File: config.mk
export PLATFORM = asap7
export DESIGN_NAME = exec_controller
export DESIGN_NICKNAME = d
export VERILOG_FILES = /design/src/rtl/exec_controller.sv
export SDC_FILE = /design/constraint.sdc
export NUM_CORES = 1
export LEC_CHECK = 0
export BUFFER_PORTS_ARGS = -buffer_cell BUFx2_ASAP7_75t_R
export CORE_MARGIN = 1.2
export CORE_UTILIZATION = 53
export CORNER = BC
export DETAILED_ROUTE_END_ITERATION = 6
export PLACE_DENSITY_LB_ADDON = 0.3
export SETUP_SLACK_MARGIN = 15.0
export SYNTH_ARGS = -nofsm -noshare
export SYNTH_HDL_FRONTEND = slang
export SYNTH_SLANG_ARGS = --single-unit
File: constraint.sdc
# times in ps, capacitances in fF
create_clock -name clk -period 370 [get_ports clk]
set_input_delay 18.5 -clock clk [delete_from_list [all_inputs] [get_ports clk]]
set_output_delay 18.5 -clock clk [all_outputs]
set_load 2 [all_outputs]
File: src/rtl/exec_controller.sv
// Execution controller for the single-cycle RV32I core: produces the commit enable
// and handles halt, single-step, divided free run, PC breakpoint and EBREAK trapping.
module exec_controller #(
    parameter int unsigned RUN_DIV = 4
) (
    input  logic        clk,
    input  logic        rst_n,
    input  logic        run_sw,
    input  logic        step_btn,
    input  logic        bp_en,
    input  logic [31:0] bp_addr,
    input  logic [31:0] pc,
    input  logic [31:0] instruction,
    output logic        cpu_en,
    output logic [1:0]  state,
    output logic [1:0]  brk_cause,
    output logic [31:0] retired
);

    localparam int unsigned      DIV_W       = (RUN_DIV > 1) ? $clog2(RUN_DIV) : 1;
    localparam logic [DIV_W-1:0] DIV_LAST    = DIV_W'(RUN_DIV - 1);
    localparam logic [31:0]      EBREAK_INSN = 32'h0010_0073;
    localparam int               SYNC_STAGES = 2;
    localparam logic [1:0]       CAUSE_NONE  = 2'b00;
    localparam logic [1:0]       CAUSE_BP    = 2'b01;
    localparam logic [1:0]       CAUSE_EB    = 2'b10;

    typedef enum logic [1:0] {
        ST_HALT  = 2'b00,
        ST_RUN   = 2'b01,
        ST_STEP  = 2'b10,
        ST_BREAK = 2'b11
    } state_t;

    state_t                 state_reg, state_next;
    logic [DIV_W-1:0]       divcnt_reg, divcnt_next;
    logic                   skip_reg, skip_next;
    logic [1:0]             brk_cause_reg, brk_cause_next;
    logic [31:0]            retired_reg, retired_next;
    logic [SYNC_STAGES-1:0] run_sync_reg, run_sync_next;
    logic [SYNC_STAGES-1:0] step_sync_reg, step_sync_next;
    logic                   step_q_reg;
    logic                   run_s, step_s, step_rise;
    logic                   div_term, hit_bp, hit_eb;

    // Synchronizer chains: stage 0 samples the pin, later stages shift.
    genvar gi;
    generate
        for (gi = 0; gi < SYNC_STAGES; gi++) begin : g_sync
            if (gi == 0) begin : g_first
                assign run_sync_next[gi]  = run_sw;
                assign step_sync_next[gi] = step_btn;
            end else begin : g_chain
                assign run_sync_next[gi]  = run_sync_reg[gi-1];
                assign step_sync_next[gi] = step_sync_reg[gi-1];
            end
        end
    endgenerate

    always_ff @(posedge clk or negedge rst_n) begin
        if (!rst_n) begin
            run_sync_reg  <= '0;
            step_sync_reg <= '0;
            step_q_reg    <= 1'b0;
        end else begin
            run_sync_reg  <= run_sync_next;
            step_sync_reg <= step_sync_next;
            step_q_reg    <= step_s;
        end
    end

    assign run_s     = run_sync_reg[SYNC_STAGES-1];
    assign step_s    = step_sync_reg[SYNC_STAGES-1];
    assign step_rise = step_s & ~step_q_reg;
    assign div_term  = (divcnt_reg == DIV_LAST);
    assign hit_bp    = bp_en & (pc == bp_addr) & ~skip_reg;
    assign hit_eb    = (instruction == EBREAK_INSN) & ~skip_reg;

    always_ff @(posedge clk or negedge rst_n) begin
        if (!rst_n) begin
            state_reg     <= ST_HALT;
            divcnt_reg    <= '0;
            skip_reg      <= 1'b0;
            brk_cause_reg <= CAUSE_NONE;
            retired_reg   <= '0;
        end else begin
            state_reg     <= state_next;
            divcnt_reg    <= divcnt_next;
            skip_reg      <= skip_next;
            brk_cause_reg <= brk_cause_next;
            retired_reg   <= retired_next;
        end
    end

    always_comb begin
        state_next     = state_reg;
        divcnt_next    = divcnt_reg;
        skip_next      = skip_reg;
        brk_cause_next = brk_cause_reg;
        case (state_reg)
            ST_HALT: begin
                if (run_s) begin
                    state_next     = ST_RUN;
                    divcnt_next    = '0;
                    skip_next      = 1'b1;
                    brk_cause_next = CAUSE_NONE;
                end else if (step_rise) begin
                    state_next = ST_STEP;
                end
            end
            ST_STEP: state_next = ST_HALT;
            ST_RUN: begin
                if (!run_s) begin
                    state_next = ST_HALT;
                end else if (div_term) begin
                    divcnt_next = '0;
                    if (hit_bp) begin
                        state_next     = ST_BREAK;
                        brk_cause_next = CAUSE_BP;
                    end else if (hit_eb) begin
                        state_next     = ST_BREAK;
                        brk_cause_next = CAUSE_EB;
                    end else begin
                        // First issue after entry executes past the stopping instruction.
                        skip_next = 1'b0;
                    end
                end else begin
                    divcnt_next = divcnt_reg + DIV_W'(1);
                end
            end
            ST_BREAK: begin
                if (!run_s) begin
                    state_next = ST_HALT;
                end
            end
            default: state_next = ST_HALT;
        endcase
    end

    always_comb begin
        cpu_en = 1'b0;
        case (state_reg)
            ST_STEP: cpu_en = 1'b1;
            ST_RUN:  cpu_en = run_s & div_term & ~hit_bp & ~hit_eb;
            default: cpu_en = 1'b0;
        endcase
    end

    assign retired_next = retired_reg + 32'(cpu_en);
    assign state        = state_reg;
    assign brk_cause    = brk_cause_reg;
    assign retired      = retired_reg;

endmodule

==> flow_summary.json, run 1 <==
{
  "status": "finished clean",
  "finalPower_uw": 556.2,
  "core_area_sq_um": 72.77,
  "cts_tree": "built",
  "netlist_area_sq_um": 40.69,
  "dr.pass1.iters": 4,
  "die_h_microns": 11.16,
  "clock_latency_ps": 40,
  "power.internal_uw": 352.8,
  "finalHoldViolCount": 0,
  "antennaDiodeCount": 0,
  "cts_inserted_buffers": 5,
  "postCtsSetupBuffers": 0,
  "synth_cell_types": 28,
  "fp.dieArea_sq_um": 124.6,
  "switching_share_pct": 36.55,
  "r2r-end": "retired[6]",
  "cts.clk_slew.worst_paths_ps": 29,
  "syn_area_per_cell_sq_um": 0.1423,
  "layout.cells.most_common": "BUFx2",
  "n_fill_cell": 378,
  "ir_drop_mv": 3.044,
  "grt_pass1_vias": 3255,
  "seqPwrFrac_pct": 43.1,
  "yosysTopAreaCell": "DFFASRHQNx1",
  "grt_max_degree": 45,
  "postLayoutCellArea_sq_um": 54.86,
  "cts_buffer_depth": 2,
  "finalCritPeriodShare_pct": 80.19,
  "synth.area.top_cells": "DFFASRHQNx1, OR4x1, INVx1",
  "rows": 31,
  "maxSlewViolCount": 0,
  "track_usage_pct": 9.124,
  "syn_inst": 286,
  "relSlewSlack_pct": 52.39,
  "viasPerCell": 6.341,
  "final-setup-viol-count": 0,
  "drt_iter0_drc": 101,
  "drc": 0,
  "yosysSeqAreaShare_pct": 40.99,
  "ys_ff_latch": 44,
  "clock_sinks": 44,
  "synth_top_area_share_pct": 40.99,
  "grt_pass1_wl_mm": 1.482,
  "vias": 3399,
  "finalClockSkew_ps": 4.499,
  "dpl_cell_area_sq_um": 53.67,
  "final_nets": 575,
  "die_width_microns": 11.16,
  "r2r_start": "skip_reg",
  "utilization_pct": 75.40,
  "switchingPower_uw": 203.3,
  "cap_violations": 0,
  "startpoint": "skip_reg",
  "power_density_nw_per_um2": 10140,
  "path_class": "register to primary output",
  "comb_power_share_pct": 39.7,
  "fmax_mhz": 3370,
  "wl_microns": 952,
  "hp-class": "input port to async pin",
  "leakage_uw": 0.03039,
  "worst_slew_pin_slew_ps": 152.4,
  "critical_path_required_ps": 352,
  "cp_max_fo": 33,
  "pin_count": 138,
  "root_buffer": "BUFx2",
  "hpwl_microns": 802.8,
  "final_cell_mix": "BUFx2, INVx1, DFFASRHQNx1, TIEHIx1, OR4x1",
  "end_kind": "primary output",
  "largest_register_ffs": 32,
  "clkPwrFrac_pct": 17.2,
  "overflow": 0,
  "cts-htree-levels": 2,
  "period_needed_ps": 296.7,
  "area_delta_synth_final_pct": 34.83,
  "seq_area_sq_um": 16.68,
  "multi_input_area_sq_um": 20.34,
  "start_util_pct": 55.92,
  "io_buffers": 137,
  "gp_congestion": 0.5746,
  "setup_tns_ps": 0,
  "reg2reg_depth": 8,
  "ant_nets": 0,
  "rrSetupSlack_ps": 98,
  "cp.arrival_ps": 278,
  "drive_gt1_share_pct": 41.35,
  "avgRoutedWirePerCell_microns": 1.776,
  "start_kind": "register",
  "ys_warn_count": 1,
  "rsz0062_at_grt": "false"
}
## per-stage QoR
stage	hold WS [ps]	instances	worst slack (ps)
CTS	3.282	535	74.64
global route	7.753	536	61.36
global placement	19.60	522	97.48
floorplan	1.597	329	130.8
finish	7.569	536	73.28
detailed placement	19.61	522	95.00
## cell families after synthesis
family,Yosys count,synth area share (%)
AND/OR/NAND/NOR,91,22.00
buffers and inverters,73,8.922
flip-flops,44,40.99
XOR/XNOR,43,17.48
AO/OA/AOI/OAI,34,10.50
other,1,0.1075
## power by group through the flow
stage | registers, uW | clock network, uW | logic, uW
floorplan | 238 | 0 | 155
detailed placement | 244 | 0 | 220
global route | 243 | 101 | 232
global placement | 243 | 0 | 217
finish | 240 | 95.5 | 221
CTS | 239 | 96.4 | 222
## cells in the mapped netlist
| cell | instances |
|---|---|
| XNOR2x2 | 15 |
| OAI22x1 | 8 |
| XNOR2x1 | 15 |
| AO22x1 | 9 |
| XOR2x2 | 13 |
| NAND2x1 | 4 |
| AND5x1 | 1 |
| OR5x1 | 8 |
| DFFASRHQNx1 | 44 |
| OR3x2 | 4 |
| BUFx4f | 1 |
| OR2x2 | 4 |
| AND4x1 | 1 |
| BUFx2 | 2 |
| OAI21x1 | 4 |
| OR3x1 | 20 |
| OR4x1 | 40 |
| OA211x2 | 1 |
| NOR3x1 | 1 |
| AND2x2 | 3 |
| INVx1 | 67 |
| BUFx6f | 3 |
| AOI21x1 | 5 |
| AO21x1 | 2 |
| TIEHIx1 | 1 |
| NOR2x1 | 5 |
| OA21x2 | 4 |
| AO222x2 | 1 |
## worst max-delay path by stage
stage | end | slack, ps | cells after the start
floorplan | retired[25] | 131 | 6
CTS | cpu_en | 75 | 8
detailed placement | retired[6] | 95 | 9
global route | cpu_en | 61 | 8
global placement | retired[6] | 97 | 9
finish | cpu_en | 73 | 8
## metal layers
layer / part of all wire [%] / GRT usage, % / wire, microns / vias up
M5: 11 / 5.149 / 108 / 0
M6: 0 / 0 / 0 / 0
M1: - / - / - / 1282
M7: 0 / 0 / 0 / -
M4: 16 / 3.650 / 148 / 91
M2: 29 / 18.59 / 278 / 1719
M3: 44 / 17.55 / 417 / 307
## critical path: stages (launching register included)
cell         delay (ps)
DFFASRHQNx1          55
NAND2x1               8
AO21x1               16
OR4x1                24
OR4x1                26
NOR2x1               18
OA21x2               53
INVx1                11
BUFx2                18
## final cells by class
class / count / share of cell area (%)
multi-input cells: 168 / 37.07
flip-flops and latches: 44 / 30.40
repair buffers: 144 / 19.13
inverters: 67 / 5.341
tie cells: 44 / 3.508
well taps: 62 / 3.295
clock buffers: 6 / 1.090
clock inverters: 1 / 0.1594
## repair_timing
item,CTS,global route
gates resized for setup,0,0
hold buffers,6,1
endpoints found under the hold margin,2,2
Power figures use the tool's default switching activity.
==> inputs of run 2 (changes only) <==
CORE_UTILIZATION = 50   (was 53)
clock period = 277 ps   (was 370 ps; I/O delays follow)
==> flow_summary.json, run 2 (same netlist as run 1, synthesis figures left out) <==
{
  "place_ws_ps": 25.13,
  "setup_tns_ps": 0,
  "final_cell_mix": "BUFx2, INVx1, DFFASRHQNx1, TIEHIx1, OR4x1",
  "final-setup-viol-count": 0,
  "comb_power_share_pct": 41.8,
  "reg2reg_depth": 6,
  "start_util_pct": 52.54,
  "maxSlewViolCount": 0,
  "rsz0062_at_grt": "false",
  "wl_m2_microns": 330,
  "antennaDiodeCount": 0,
  "slowest_stage": "DFFASRHQNx1",
  "pin_count": 138,
  "hpwl_microns": 784.2,
  "critical_path_required_ps": 263,
  "finalClockSkew_ps": 5.285,
  "viasPerCell": 6.305,
  "finalWorstSetupSlack_ps": 25.13,
  "cts_tree": "built",
  "switchingPower_uw": 279.6,
  "clock_sinks": 44,
  "final_nets": 587,
  "power.internal_uw": 479.2,
  "n_fill_cell": 431,
  "r2r-end": "retired[24]",
  "finalHoldViolCount": 0,
  "clkPwrFrac_pct": 16.8,
  "overflow": 0,
  "grt_pass1_vias": 3422,
  "path_buf_inv": 3,
  "period_needed_ps": 251.9,
  "layout.cells.most_common": "BUFx2",
  "drc": 0,
  "cap_violations": 0,
  "drt_iter0_drc": 80,
  "die_width_microns": 11.42,
  "switching_share_pct": 36.85,
  "drive_gt1_share_pct": 42.92,
  "root_buffer": "BUFx2",
  "worst_slew_pin_slew_ps": 145.0,
  "largest_register_ffs": 32,
  "path_class": "register to primary output",
  "critical-path-max-stage-delay_ps": 53,
  "cp.arrival_ps": 238,
  "fmax_mhz": 3970,
  "core_area_sq_um": 77.45,
  "relSlewSlack_pct": 54.69,
  "cp_max_fo": 7,
  "rrSetupSlack_ps": 32,
  "area_delta_synth_final_pct": 38.12,
  "leakage_uw": 0.03201,
  "rows": 32,
  "cts.clk_slew.worst_paths_ps": 31,
  "status": "finished clean",
  "clock_latency_ps": 42,
  "ant_nets": 0,
  "die_h_microns": 11.42,
  "cts-htree-levels": 2,
  "cts_inserted_buffers": 5,
  "top_layer": "M5",
  "hp-class": "input port to async pin",
  "grt_max_degree": 45,
  "dr.pass1.iters": 3,
  "r2r_start": "retired[15]",
  "seqPwrFrac_pct": 41.4,
  "fp.dieArea_sq_um": 130.4,
  "m4WireLength_microns": 108,
  "avgRoutedWirePerCell_microns": 1.746,
  "wl_microns": 962,
  "path_cells": "NAND2x1 > OR4x1 > OR3x2 > NOR3x1 > OR2x2 > OA21x2 > BUFx12f > INVx1 > BUFx2",
  "end_kind": "primary output",
  "io_buffers": 137,
  "m3_wirelength_microns": 429,
  "finalCritPeriodShare_pct": 90.93,
  "cts_buffer_depth": 2,
  "ir_drop_mv": 4.286,
  "track_usage_pct": 8.786,
  "start_kind": "register",
  "grt_pass1_wl_mm": 1.546,
  "gp_congestion": 0.5585,
  "critPathTopFamily": "simple AND/OR/NAND/NOR gates",
  "power_density_nw_per_um2": 13500,
  "vias": 3474
}
run 2: metrics by stage:
stage	util, %	hold WS [ps]	area [sq um]	instances	total power [uW]
after floorplan	-	-3.054	42.57	329	524.2
after global placement	70.01	14.91	54.22	529	626.0
after detailed placement	70.01	15.16	54.22	529	629.9
after CTS	72.10	3.727	55.84	547	757.3
after global routing	72.57	1.377	56.21	551	786.7
final	72.57	1.698	56.21	551	758.9
run 2: routing by layer:
layer | vias up | GRT usage (%)
M4 | 86 | 2.839
M5 | 0 | 4.818
M7 | - | 0
M2 | 1805 | 18.98
M6 | 0 | 0
M3 | 278 | 16.61
M1 | 1305 | -
run 2: power groups by stage:
stage / combinational [uW] / clock, uW / sequential (uW)
6_report: 317 / 127 / 314
5_1_grt: 333 / 136 / 318
4_1_cts: 315 / 129 / 314
3_5_place_dp: 309 / 0 / 320
3_3_place_gp: 306 / 0 / 320
2_1_floorplan: 207 / 0 / 318
run 2: cell type report:
class / instances / area (sq um) / share of cell area [%]
repair buffers: 156 / 11.75 / 20.91
clock buffers: 6 / 0.5395 / 0.9598
clock inverters: 2 / 0.1750 / 0.3113
tie cells: 44 / 1.925 / 3.424
flip-flops and latches: 44 / 16.68 / 29.68
well taps: 64 / 1.866 / 3.320
multi-input cells: 168 / 20.34 / 36.19
inverters: 67 / 2.931 / 5.214
run 2: how the worst max path moves through the flow:
stage                               start  depth (start not counted)     endpoint  slack [ps]
after floorplan                retired[3]                          6  retired[25]          38
final                            skip_reg                          9       cpu_en          25
after CTS                        skip_reg                          9       cpu_en          18
after detailed placement  instruction[11]                         10   retired[6]          25
after global placement    instruction[11]                         10   retired[6]          29
after global routing             skip_reg                          9       cpu_en          15
run 2: timing repair:
action	in CTS	in global routing
hold buffers	7	0
setup endpoints to repair	1	1
setup buffers	2	3
gates cloned	1	1
pin swaps	1	3
endpoints found under the hold margin	35	0
gates resized for setup	2	0
==> inputs of run 3 (changes only) <==
ABC_AREA = 1   (was not set)
CORE_UTILIZATION = 54   (was 50)
==> flow_summary.json, run 3 <==
{
  "dr.pass1.iters": 4,
  "cts_tree": "built",
  "grt_pass1_wl_mm": 2.014,
  "io_buffers": 137,
  "grt_max_degree": 45,
  "r2r_start": "skip_reg",
  "drt_iter0_drc": 63,
  "cap_violations": 0,
  "cp_max_fo": 7,
  "finalHoldViolCount": 0,
  "slowest_stage": "DFFASRHQNx1",
  "avgRoutedWirePerCell_microns": 1.649,
  "gp_congestion": 0.5973,
  "fmax_mhz": 3997,
  "synth_top_area_share_pct": 28.08,
  "ant_nets": 0,
  "r2r-end": "retired[7]",
  "wl_mm": 1.227,
  "die_h_microns": 12.89,
  "pin_count": 138,
  "start_util_pct": 55.55,
  "cp_common_cell": "NAND2x1",
  "synth_compound_gate_area_share_pct": 8.517,
  "overflow": 0,
  "setup_tns_ps": 0,
  "path_class": "register to register",
  "finalCritPeriodShare_pct": 90.31,
  "viasPerCell": 6.009,
  "syn_inst": 475,
  "critical_path_required_ps": 306,
  "area_delta_synth_final_pct": 25.45,
  "yosysMostFrequentCell": "INVx1",
  "rows": 38,
  "status": "finished clean",
  "yosysTopAreaCell": "DFFASRHQNx1",
  "netlist_area_sq_um": 59.40,
  "async_reset_ff_share_pct": 100.0,
  "start_kind": "register",
  "cts.clk_slew.worst_paths_ps": 30,
  "hp-class": "input port to async pin",
  "syn_area_per_cell_sq_um": 0.1251,
  "period_needed_ps": 250.2,
  "track_usage_pct": 9.235,
  "startpoint": "skip_reg",
  "vias": 4471,
  "final_nets": 769,
  "synthFlopType": "DFFASRHQNx1",
  "reg2reg_depth": 12,
  "clock_sinks": 44,
  "ys_warn_count": 1,
  "end_kind": "register",
  "largest_register_ffs": 32,
  "utilization_pct": 69.69,
  "n_fill_cell": 578,
  "clock_latency_ps": 41,
  "drive_gt1_share_pct": 35.63,
  "path_buf_inv": 1,
  "power_density_nw_per_um2": 11390,
  "synth_xor_area_share_pct": 8.419,
  "synth_comb_area_leader": "simple AND/OR/NAND/NOR gates",
  "synth_cell_types": 35,
  "drc": 0,
  "layout.cells.most_common": "BUFx2",
  "yosys.area_share.simple_pct": 44.53,
  "cp.arrival_ps": 279,
  "rsz0062_at_grt": "false",
  "root_buffer": "BUFx2",
  "antennaDiodeCount": 0,
  "synth.area.top_cells": "DFFASRHQNx1, NOR2x1, NAND2x1",
  "cts_buffer_depth": 2,
  "yosysSeqAreaShare_pct": 28.08,
  "worst_slew_pin_slew_ps": 150.1,
  "leakage_uw": 0.03870,
  "postCtsSetupBuffers": 0,
  "ir_drop_mv": 8.455,
  "critPathTopFamily": "simple AND/OR/NAND/NOR gates",
  "hpwl_mm": 1.104,
  "synthAdderAreaFrac_pct": 0,
  "core_area_sq_um": 106.9,
  "cts-htree-levels": 2,
  "fp.dieArea_sq_um": 166.1,
  "relSlewSlack_pct": 53.09,
  "ys_ff_latch": 44,
  "ys_top_cells_by_count": "INVx1, NOR2x1, NAND2x1",
  "final_cell_mix": "BUFx2, INVx1, NOR2x1",
  "maxSlewViolCount": 0,
  "rrSetupSlack_ps": 27,
  "die_width_microns": 12.89,
  "cts_inserted_buffers": 5,
  "path_cells": "AND2x2 > NAND2x1 > NOR2x1 > NAND2x1 > NOR3x1 > NAND2x1 > OAI21x1 > OAI21x1 > BUFx3 > NAND3x2 > NOR2x1 > XOR2x2",
  "critical-path-max-stage-delay_ps": 50,
  "finalClockSkew_ps": 5.543,
  "final-setup-viol-count": 0,
  "grt_pass1_vias": 4603
}
-- run 3: cell types whose count changed after synthesis, moves of 10 or more --
cell     before  now
NAND2x1       4   52
XNOR2x2      15    2
NOR2x1        5   58
NAND2x2       0   13
OR4x1        40    7
INVx2         0   19
AND3x1        0   35
XNOR2x1      15    5
OR3x1        20    1
NAND3x1       0   24
INVx1        67  101
-- run 3: routing by layer --
layer	GRT usage, %	wire length (microns)
M4	3.105	137
M7	0	0
M2	19.28	399
M5	4.911	106
M3	18.09	583
M6	0	0
-- run 3: how the worst max path moves through the flow --
stage	end	cells past startpoint
after floorplan	retired[7]	12
after global placement	retired[7]	12
after detailed placement	retired[7]	12
after CTS	retired[7]	12
after global routing	cpu_en	10
final	retired[7]	12
-- run 3: cell type report --
class	instances	area, sq um	area share (%)
clock buffer	7	0.6707	0.9000
multi-input combinational	303	36.51	48.99
inverter	123	5.759	7.728
timing repair buffer	147	10.76	14.44
tap	76	2.216	2.974
tie	44	1.925	2.583
sequential	44	16.68	22.38
-- run 3: kinds of logic after synthesis --
group / count (synthesis)
compound gates: 42
xor+xnor: 30
buf+inv: 127
flops: 44
other cells: 1
simple gates: 231
-- run 3: report_power, final --
part,switching (uW),internal (uW)
Sequential,51.7,224
Clock,73.6,53.5
Combinational,265,182
-- run 3: repair_timing --
action	in CTS	in global routing
hold buffers	7	0
hold endpoints to repair	7	0
endpoints found under the setup margin	0	2
resized for setup	0	0
-- run 3: metrics by stage --
| stage | std cells | power [uW] | setup slack, ps | cell area [sq um] | hold WS [ps] |
|---|---|---|---|---|---|
| after floorplan | 518 | 623.2 | 47.95 | 61.28 | -3.054 |
| after global placement | 730 | 722.4 | 31.98 | 73.34 | 15.09 |
| after detailed placement | 730 | 727.9 | 26.79 | 73.34 | 15.12 |
| after CTS | 744 | 853.1 | 23.77 | 74.52 | 6.151 |
| after global routing | 744 | 883.5 | 15.10 | 74.52 | 4.429 |
| final | 744 | 848.8 | 26.84 | 74.52 | 2.424 |
-- run 3: worst reg2reg max path, stage delays in order, from the launching register on --
cell	delay, ps
DFFASRHQNx1	50
AND2x2	20
NAND2x1	8
NOR2x1	9
NAND2x1	8
NOR3x1	9
NAND2x1	13
OAI21x1	13
OAI21x1	8
BUFx3	24
NAND3x2	35
NOR2x1	17
XOR2x2	26
